### src/rtl/vlane_shifter_pipe_pkg.sv
// vlane_shifter_pipe_pkg: op encodings, op field indices and per-stage shift-amount slicing helpers
package vlane_shifter_pipe_pkg;
  typedef enum logic [2:0] {
    OP_SLL = 3'b000,
    OP_SRL = 3'b001,
    OP_SRA = 3'b011,
    OP_ROL = 3'b100,
    OP_ROR = 3'b101
  } op_e;
  localparam int OP_DIR = 0;
  localparam int OP_SEXT = 1;
  localparam int OP_ROT = 2;
  function automatic int slice_top(int l, int n, int i);
    return l - i * ((l + n - 1) / n);
  endfunction
  function automatic int slice_lo(int l, int n, int i);
    int t;
    t = slice_top(l, n, i) - (l + n - 1) / n;
    return t < 0 ? 0 : t;
  endfunction
  function automatic int slice_w(int l, int n, int i);
    int t;
    t = slice_top(l, n, i);
    return t <= 0 ? 0 : t - slice_lo(l, n, i);
  endfunction
endpackage

### src/rtl/vlane_shifter_pipe_if.sv
// vlane_shifter_pipe_if: issue/result bundle of the lane shifter
interface vlane_shifter_pipe_if #(
  parameter int WIDTH = 32,
  parameter int LOG2WIDTH = 5,
  parameter int TAGWIDTH = 8
);
  logic in_valid;
  logic [WIDTH-1:0] opB;
  logic [LOG2WIDTH-1:0] sa;
  logic [2:0] op;
  logic [TAGWIDTH-1:0] in_tag;
  logic stall;
  logic squash;
  logic out_valid;
  logic [WIDTH-1:0] result;
  logic [TAGWIDTH-1:0] out_tag;
  modport master (
    output in_valid, opB, sa, op, in_tag, stall, squash,
    input out_valid, result, out_tag
  );
  modport slave (
    input in_valid, opB, sa, op, in_tag, stall, squash,
    output out_valid, result, out_tag
  );
endinterface

### src/rtl/vlane_shifter_pipe_stage.sv
// vlane_shifter_pipe_stage: log-shifter over one shift-amount slice followed by a controlled register
module vlane_shifter_pipe_stage #(
  parameter int WIDTH = 32,
  parameter int LOG2WIDTH = 5,
  parameter int TAGWIDTH = 8,
  parameter int SLICEW = 1,
  parameter int SLICELO = 0
) (
  input  logic                 clk,
  input  logic                 resetn,
  input  logic                 stall,
  input  logic                 squash,
  input  logic                 in_valid,
  input  logic                 in_fill,
  input  logic                 in_dir,
  input  logic                 in_rot,
  input  logic [WIDTH-1:0]     in_data,
  input  logic [LOG2WIDTH-1:0] in_sa,
  input  logic [TAGWIDTH-1:0]  in_tag,
  output logic                 out_valid,
  output logic                 out_fill,
  output logic                 out_dir,
  output logic                 out_rot,
  output logic [WIDTH-1:0]     out_data,
  output logic [LOG2WIDTH-1:0] out_sa,
  output logic [TAGWIDTH-1:0]  out_tag
);
  logic [WIDTH-1:0] v;
  always_comb begin
    v = in_data;
    for (int j = 0; j < LOG2WIDTH; j++)
      if (j >= SLICELO && j < SLICELO + SLICEW && in_sa[j])
        v = in_rot ? (in_dir ? (v >> (1 << j)) | (v << (WIDTH - (1 << j)))
                             : (v << (1 << j)) | (v >> (WIDTH - (1 << j))))
                   : (in_dir ? (v >> (1 << j)) | (in_fill ? ~({WIDTH{1'b1}} >> (1 << j)) : '0)
                             : v << (1 << j));
  end
  always_ff @(posedge clk)
    if (resetn)
      {out_valid, out_fill, out_dir, out_rot, out_data, out_sa, out_tag} <= '0;
    else if (squash)
      out_valid <= 1'b0;
    else if (!stall) begin
      out_valid <= in_valid;
      out_fill <= in_fill;
      out_dir <= in_dir;
      out_rot <= in_rot;
      out_data <= v;
      out_sa <= in_sa;
      out_tag <= in_tag;
    end
endmodule

### src/rtl/vlane_shifter_pipe.sv
// vlane_shifter_pipe: pipelined barrel shifter/rotator with valid, stall, squash and tag pass-through
module vlane_shifter_pipe
  import vlane_shifter_pipe_pkg::*;
#(
  parameter int WIDTH = 32,
  parameter int LOG2WIDTH = 5,
  parameter int NUMSTAGES = 2,
  parameter int TAGWIDTH = 8
) (
  input logic clk,
  input logic resetn,
  vlane_shifter_pipe_if.slave bus
);
  logic vld [NUMSTAGES+1];
  logic fill [NUMSTAGES+1];
  logic dir [NUMSTAGES+1];
  logic rot [NUMSTAGES+1];
  logic [WIDTH-1:0] dat [NUMSTAGES+1];
  logic [LOG2WIDTH-1:0] sa [NUMSTAGES+1];
  logic [TAGWIDTH-1:0] tag [NUMSTAGES+1];
  assign vld[0] = bus.in_valid;
  assign fill[0] = bus.opB[WIDTH-1] & bus.op[OP_SEXT] & ~bus.op[OP_ROT];
  assign dir[0] = bus.op[OP_DIR];
  assign rot[0] = bus.op[OP_ROT];
  assign dat[0] = bus.opB;
  assign sa[0] = bus.sa;
  assign tag[0] = bus.in_tag;
  for (genvar i = 0; i < NUMSTAGES; i++) begin : g_stage
    vlane_shifter_pipe_stage #(
      .WIDTH(WIDTH),
      .LOG2WIDTH(LOG2WIDTH),
      .TAGWIDTH(TAGWIDTH),
      .SLICEW(slice_w(LOG2WIDTH, NUMSTAGES, i)),
      .SLICELO(slice_lo(LOG2WIDTH, NUMSTAGES, i))
    ) u_stage (
      .clk(clk),
      .resetn(resetn),
      .stall(bus.stall),
      .squash(bus.squash),
      .in_valid(vld[i]),
      .in_fill(fill[i]),
      .in_dir(dir[i]),
      .in_rot(rot[i]),
      .in_data(dat[i]),
      .in_sa(sa[i]),
      .in_tag(tag[i]),
      .out_valid(vld[i+1]),
      .out_fill(fill[i+1]),
      .out_dir(dir[i+1]),
      .out_rot(rot[i+1]),
      .out_data(dat[i+1]),
      .out_sa(sa[i+1]),
      .out_tag(tag[i+1])
    );
  end
  assign bus.out_valid = vld[NUMSTAGES];
  assign bus.result = dat[NUMSTAGES];
  assign bus.out_tag = tag[NUMSTAGES];
endmodule

### src/flat_wrapper.sv
// flat-port wrapper written by rule: the top's interface ports become plain ports
module vlane_shifter_pipe_flat import vlane_shifter_pipe_pkg::*;
#(
  parameter int WIDTH = 32,
  parameter int LOG2WIDTH = 5,
  parameter int NUMSTAGES = 2,
  parameter int TAGWIDTH = 8
)
  (clk, resetn, bus_in_valid, bus_opB, bus_sa, bus_op, bus_in_tag, bus_stall, bus_squash, bus_out_valid, bus_result, bus_out_tag);
  vlane_shifter_pipe_if #(.WIDTH(WIDTH), .LOG2WIDTH(LOG2WIDTH), .TAGWIDTH(TAGWIDTH)) bus_i ();
  input logic clk;
  input logic resetn;
  input wire logic [$bits(bus_i.in_valid)-1:0] bus_in_valid;
  input wire logic [$bits(bus_i.opB)-1:0] bus_opB;
  input wire logic [$bits(bus_i.sa)-1:0] bus_sa;
  input wire logic [$bits(bus_i.op)-1:0] bus_op;
  input wire logic [$bits(bus_i.in_tag)-1:0] bus_in_tag;
  input wire logic [$bits(bus_i.stall)-1:0] bus_stall;
  input wire logic [$bits(bus_i.squash)-1:0] bus_squash;
  output wire logic [$bits(bus_i.out_valid)-1:0] bus_out_valid;
  output wire logic [$bits(bus_i.result)-1:0] bus_result;
  output wire logic [$bits(bus_i.out_tag)-1:0] bus_out_tag;
  assign bus_i.in_valid = bus_in_valid;
  assign bus_i.opB = bus_opB;
  assign bus_i.sa = bus_sa;
  assign bus_i.op = bus_op;
  assign bus_i.in_tag = bus_in_tag;
  assign bus_i.stall = bus_stall;
  assign bus_i.squash = bus_squash;
  assign bus_out_valid = bus_i.out_valid;
  assign bus_result = bus_i.result;
  assign bus_out_tag = bus_i.out_tag;
  vlane_shifter_pipe #(.WIDTH(WIDTH), .LOG2WIDTH(LOG2WIDTH), .NUMSTAGES(NUMSTAGES), .TAGWIDTH(TAGWIDTH)) u_core (.clk(clk), .resetn(resetn), .bus(bus_i));
endmodule
### config.mk
export PLATFORM = asap7
export DESIGN_NAME = vlane_shifter_pipe_flat
export DESIGN_NICKNAME = d
export VERILOG_FILES = /design/src/rtl/vlane_shifter_pipe_pkg.sv /design/src/rtl/vlane_shifter_pipe_if.sv /design/src/rtl/vlane_shifter_pipe_stage.sv /design/src/rtl/vlane_shifter_pipe.sv /design/src/flat_wrapper.sv
export SDC_FILE = /design/constraint.sdc
export NUM_CORES = 1
export LEC_CHECK = 0
export BUFFER_PORTS_ARGS = -buffer_cell BUFx4_ASAP7_75t_R
export CAP_MARGIN = 10
export CORE_UTILIZATION = 65
export CORNER = TC
export DETAILED_ROUTE_END_ITERATION = 6
export PLACE_DENSITY = 0.88
export SLEW_MARGIN = 20
export SYNTH_ARGS = -nofsm -noshare
export SYNTH_HDL_FRONTEND = slang
export SYNTH_SLANG_ARGS = --single-unit
### constraint.sdc
# times in ps, capacitances in fF
create_clock -name clk -period 524 [get_ports clk]
set_clock_uncertainty 20 [all_clocks]
set_input_delay 52.4 -clock clk [delete_from_list [all_inputs] [get_ports clk]]
set_output_delay 52.4 -clock clk [all_outputs]
set_load 0.5 [all_outputs]
* Yosys cells after proc, flatten, opt, wreduce, memory -nomap -nowiden
Index checks and enable logic that the tools add are counted.
** Word-level totals
- Register bits :: 87
- Input port bits :: 53
- Output and inout bits :: 41
** Cells by class
- Mux-type cells :: 24
- Bitwise operators :: 19
- Reduce and logical (&&, ||, !) cells :: 2
** Operator list (number)
- 32-bit 2-to-1 mux :: 24
- 24-bit by 32-bit bitwise OR with 32-bit output :: 2
- 28-bit by 32-bit bitwise OR with 32-bit output :: 2
- 30-bit by 32-bit bitwise OR with 32-bit output :: 2
- 31-bit by 32-bit bitwise OR with 32-bit output :: 2
- 16-bit by 32-bit bitwise OR with 32-bit output :: 1
- 32-bit by 1-bit bitwise OR with 32-bit output :: 1
- 32-bit by 16-bit bitwise OR with 32-bit output :: 1
- 32-bit by 2-bit bitwise OR with 32-bit output :: 1
- 32-bit by 4-bit bitwise OR with 32-bit output :: 1
- 32-bit by 8-bit bitwise OR with 32-bit output :: 1
- 1-bit NOT :: 3
- 1-bit bitwise AND :: 2
- 2-bit AND reduction :: 1
- 2-bit OR reduction :: 1

* Logic depth before layout (Yosys ltp)
- Depth in word-level cells :: 15
- Depth in mapped cells :: 9

* Hierarchy
From an unflattened synthesis, not the netlist that was laid out.
** Unflattened totals
- Cell total of the unflattened synthesis :: 1100
- Area total of the unflattened synthesis :: 124.630 um2
** Modules (own cells, without submodules)
- vlane_shifter_pipe_stage at u_core.g_stage[0].u_stage :: times used 1, cells an instance 598, area each 67.666 um2, seq. area each 14.288 um2
- vlane_shifter_pipe_stage at u_core.g_stage[1].u_stage :: times used 1, cells an instance 500, area each 56.804 um2, seq. area each 14.288 um2
- vlane_shifter_pipe :: times used 1, cells an instance 2, area each 0.160 um2, seq. area each 0.000 um2

* Least setup slack after synthesis
Ideal clock, no wire load.
- Kind :: input to register
- Start point :: in bus_op[0]
- End point :: reg u_core.g_stage[0].u_stage.out_data[6]
- Setup time :: 20.8 ps
- Data arrival time :: 251.1 ps
- Data required time :: 483.2 ps
- Path slack :: 232.1 ps
- Stages :: 8
- Path buffers :: 3
- Cell sequence :: BUFx6f > BUFx6f > BUFx3 > OA211x2 > AO21x1 > OA221x2 > OA21x2 > OAI21x1
** Between the ends
- Longest elaborated chain between the ends :: 11
- Elaborated cells on any way between the ends :: 16
** RTL lines
- start, declared :: RTL line flat_wrapper.sv:16 : input wire logic [$bits(bus_i.op)-1:0] bus_op;
- 32-bit 2-to-1 mux, on equally long branches :: RTL line vlane_shifter_pipe_stage.sv:35, vlane_shifter_pipe_stage.sv:33
- 32-bit 2-to-1 mux :: RTL line vlane_shifter_pipe_stage.sv:33 : v = in_rot ? (in_dir ? (v >> (1 << j)) | (v << (WIDTH - (1 << j)))
- 32-bit 2-to-1 mux :: RTL line vlane_shifter_pipe_stage.sv:32 : if (j >= SLICELO && j < SLICELO + SLICEW && in_sa[j])
- 24-bit by 32-bit bitwise OR with 32-bit output (tied with other cells) :: RTL line vlane_shifter_pipe_stage.sv:35 : : (in_dir ? (v >> (1 << j)) | (in_fill ? ~({WIDTH{1'b1}} >> (1 << j)) : '0)
- 32-bit 2-to-1 mux, on equally long branches :: RTL line vlane_shifter_pipe_stage.sv:35, vlane_shifter_pipe_stage.sv:33
- 32-bit 2-to-1 mux :: RTL line vlane_shifter_pipe_stage.sv:33
- 32-bit 2-to-1 mux :: RTL line vlane_shifter_pipe_stage.sv:32
- 16-bit by 32-bit bitwise OR with 32-bit output :: RTL line vlane_shifter_pipe_stage.sv:35
- 32-bit 2-to-1 mux :: RTL line vlane_shifter_pipe_stage.sv:35
- 32-bit 2-to-1 mux :: RTL line vlane_shifter_pipe_stage.sv:33
- 32-bit 2-to-1 mux (*) :: RTL line vlane_shifter_pipe_stage.sv:32
- end signal, assigned :: RTL line vlane_shifter_pipe_stage.sv:48 : out_data <= v;
- end, declared :: RTL line vlane_shifter_pipe_stage.sv:24 : output logic [WIDTH-1:0] out_data,
Mark *: on every way between the ends. The rest lies on a longest branch, timed or not.
A chain may end at the register's enable or synchronous reset.

* Final worst setup path
- Start point :: reg u_core.g_stage[0].u_stage.out_sa[0]
- End point :: reg u_core.g_stage[1].u_stage.out_data[18]
** Between the ends
- Longest elaborated chain between the ends :: 5
- Elaborated cells on any way between the ends :: 8
** RTL lines
- start, declared :: RTL line vlane_shifter_pipe_stage.sv:25 : output logic [LOG2WIDTH-1:0] out_sa,
- start signal, assigned :: RTL line vlane_shifter_pipe_stage.sv:49 : out_sa <= in_sa;
- 32-bit 2-to-1 mux (*) :: RTL line vlane_shifter_pipe_stage.sv:32
- 30-bit by 32-bit bitwise OR with 32-bit output (tied with other cells) :: RTL line vlane_shifter_pipe_stage.sv:35
- 32-bit 2-to-1 mux, on equally long branches :: RTL line vlane_shifter_pipe_stage.sv:35, vlane_shifter_pipe_stage.sv:33
- 32-bit 2-to-1 mux :: RTL line vlane_shifter_pipe_stage.sv:33
- 32-bit 2-to-1 mux (*) :: RTL line vlane_shifter_pipe_stage.sv:32
- end signal, assigned :: RTL line vlane_shifter_pipe_stage.sv:48
- end, declared :: RTL line vlane_shifter_pipe_stage.sv:24
Marked as above.

==> flow_summary.yaml <==
floorplan:
  die_area_um2: 241
  ios: 94
  die_y_um: 15.5
  coreArea_um2: 178
  fp.dieW_um: 15.5
  rows: 49
  start_util_pct: 66.8
route:
  viasPerCell: 8.37
  finalWirelength_um: 2580
  vias: 9706
  first_pass_iters: 4
  ant_nets: 0
  wl_per_cell_um: 2.23
  wl_m4_um: 326
  dr.first_iter.drc_count: 347
  drt-m2-wl_um: 911
  drc_errors: 0
  wl_m3_um: 1300
critical_path:
  slowest_delay_ps: 64
  path_buf_inv: 1
  critPathArrivalTime_ps: 392
  critPathMostFrequentCell: "OA211x2"
  critPathRequiredTime_ps: 555
  critPathSlowestCell: "DFFHQNx2"
  path_class: "flip-flop to flip-flop"
  cp-end-kind: "flip-flop"
  cpLargestDelayFamily: "compound AO/OA/AOI/OAI gates"
  crit_chain: "BUFx6f -> NAND2x1 -> OA211x2 -> OR3x1 -> OA211x2 -> AOI211x1"
  startpoint_type: "flip-flop"
  crit_path_max_fanout: 100
layout:
  final_area_um2: 125
  nNetsFinal: 1109
  fin_cells: 1159
  nFillCells: 947
  n_antenna_cell: 0
  seqCellArea_um2: 25.4
  multi_input_area_um2: 78.6
  syn_to_final_growth_pct: 5.27
  drive_gt1_share_pct: 43.2
synth:
  synth_cells: 1058
  ys_types: 34
  yosys.area_share.simple_pct: 20.9
  synth_common_cells: "160 x OA211x2, 116 x AO21x1, 110 x BUFx2"
  synthAdderAreaFrac_pct: 0
  synth_comb_area_leader: "compound AO/OA/AOI/OAI gates"
  yosys.area.top_type: "DFFHQNx1"
  ys_ff_latch: 87
  syn_avg_cell_area_um2: 0.112
  synthXorXnorAreaFrac_pct: 0
  yosysSeqAreaShare_pct: 21.3
  synth_async_sr_flop_share_pct: 0
  synth_area_leaders: "DFFHQNx1 21%, OA211x2 16%, AO21x1 8.5%"
  synth.most_common_cell: "OA211x2"
  synthesis.area_um2: 119
  synth_compound_area_share_pct: 45.2
  yosysWarnings: 1
  yosys_most_used_dff: "DFFHQNx1"
  synth_nets: 1111
  yosysTopAreaCellShare_pct: 21.3
clock_tree:
  htreeDepth: 3
  cts_sinks: 87
  root_buffer: "BUFx4"
  clk_pin_slew_worst_paths_ps: 32
  postCtsResizedCells: 0
  cts_setup_buffers: 0
  cts_inserted_buffers: 9
  cts_tree: "done"
  cts_buffer_depth: 2
  cts_hold_buf: 7
  clkLatencyLatePin_ps: 67
timing:
  finalHoldViolCount: 0
  period_needed_ps: 361
  rsz0062_at_grt: "false"
  finalWorstSetupSlack_ps: 163
  fin_setup_tns_ps: 0
  setup_viol: 0
  finalMaxSlewViolations: 0
  fin_crit_sh_pct: 68.9
  tightest_slew_ps: 213
  slew_headroom_pct: 33.6
  max_freq_mhz: 2770
power:
  power.share.clock_pct: 21.7
  p_per_area_mw_per_mm2: 4490
  intPower_mw: 0.370
  comb_power_share_pct: 38.2
  power.leakage_nw: 106
  peakVddDrop_uv: 2010
  total_power_mw: 0.562
  p_switching_mw: 0.192
  p_seq_share_pct: 40.1
  power_switching_share_pct: 34.2
grt:
  grt.total_usage_pct: 12.5
  grt_pass1_wl_um: 4080
  grt_overflow_total: 0
  grt_max_degree: 101
  grt_pass1_vias: 8292
placement:
  placed_area_um2: 123
  numPortBuffers: 93
  preCtsSetupSlack_ps: 137
  dp_hpwl_um: 1900
  place_inst: 1133
  gp_congestion: 0.601
flow_run:
  maxCapViolCount: 0
min_path:
  min_path_type: "input pin to flip-flop"
run_status:
  outcome: "finished, final reports clean"
[sequential cells by signal, indices dropped and copies added, names as in the netlist]
signal	flops
u_core.g_stage.u_stage.out_data	64
u_core.g_stage.u_stage.out_rot	1
u_core.g_stage.u_stage.out_dir	1
u_core.g_stage.u_stage.out_valid	2
u_core.g_stage.u_stage.out_sa	2
u_core.g_stage.u_stage.out_tag	16
u_core.g_stage.u_stage.out_fill	1
[cell usage in the layout (no fill, tap or decap), drive strengths merged, types with 20 or more instances in the layout]
master	Yosys	layout
OA211	160	160
BUF	132	129
AO21	116	116
INV	101	106
DFFHQN	87	87
NAND2	86	86
AND2	63	63
OA21	51	51
OR3	45	45
NOR2	37	37
AOI211	35	35
OR2	29	29
AO221	20	20
[worst register-to-register path: stages, from the launching register on]
cell	delay (ps)
DFFHQNx2	64
BUFx6f	43
NAND2x1	89
OA211x2	46
OR3x1	29
OA211x2	38
AOI211x1	16
[power groups by stage]
stage | logic, mW | clock network (mW) | registers (mW)
finish | 0.215 | 0.122 | 0.226
global route | 0.223 | 0.128 | 0.226
CTS | 0.212 | 0.122 | 0.226
detailed placement | 0.211 | 0 | 0.234
global placement | 0.209 | 0 | 0.234
floorplan | 0.183 | 0 | 0.230
[kinds of logic after synthesis]
kind of cell | count (synthesis)
AO/OA/AOI/OAI | 460
buffers and inverters | 233
flip-flops | 87
AND/OR/NAND/NOR | 278
[routing by layer]
metal  global-route usage [%]  part of all wire, %  vias up
M1                          -                    -     3777
M2                       30.0                   35     5092
M3                       25.5                   50      772
M4                       2.66                   13       65
M5                       2.38                  1.9        0
M6                          0                    0        0
M7                          0                    0        -
[through the flow]
step	hold WS [ps]	utilization, %
floorplan	36.4	-
global placement	38.1	68.9
detailed placement	38.2	68.9
CTS	0.160	70.2
global route	3.63	70.4
finish	8.70	70.4
[area by class of cell]
class | instances | area share, %
inverter | 101 | 3.54
multi-input combinational | 738 | 62.8
sequential | 87 | 20.3
timing repair buffer | 119 | 9.52
clock inverter | 6 | 0.664
clock buffer | 10 | 0.897
tap | 98 | 2.28
[path summary, 6_finish.rpt]
path	start	endpoint	slack [ps]	cells past startpoint
min	bus_stall	u_core.g_stage[1].u_stage.out_valid$_SDFFE_PP0N_	9	2
max	u_core.g_stage[0].u_stage.out_sa[0]$_SDFFE_PP0P_	u_core.g_stage[1].u_stage.out_data[18]$_SDFFE_PP0P_	163	6
min reg2reg	u_core.g_stage[1].u_stage.out_data[17]$_SDFFE_PP0P_	u_core.g_stage[1].u_stage.out_data[17]$_SDFFE_PP0P_	37	1
max reg2reg	u_core.g_stage[0].u_stage.out_sa[0]$_SDFFE_PP0P_	u_core.g_stage[1].u_stage.out_data[18]$_SDFFE_PP0P_	163	6
Power figures use the tool's default switching activity.
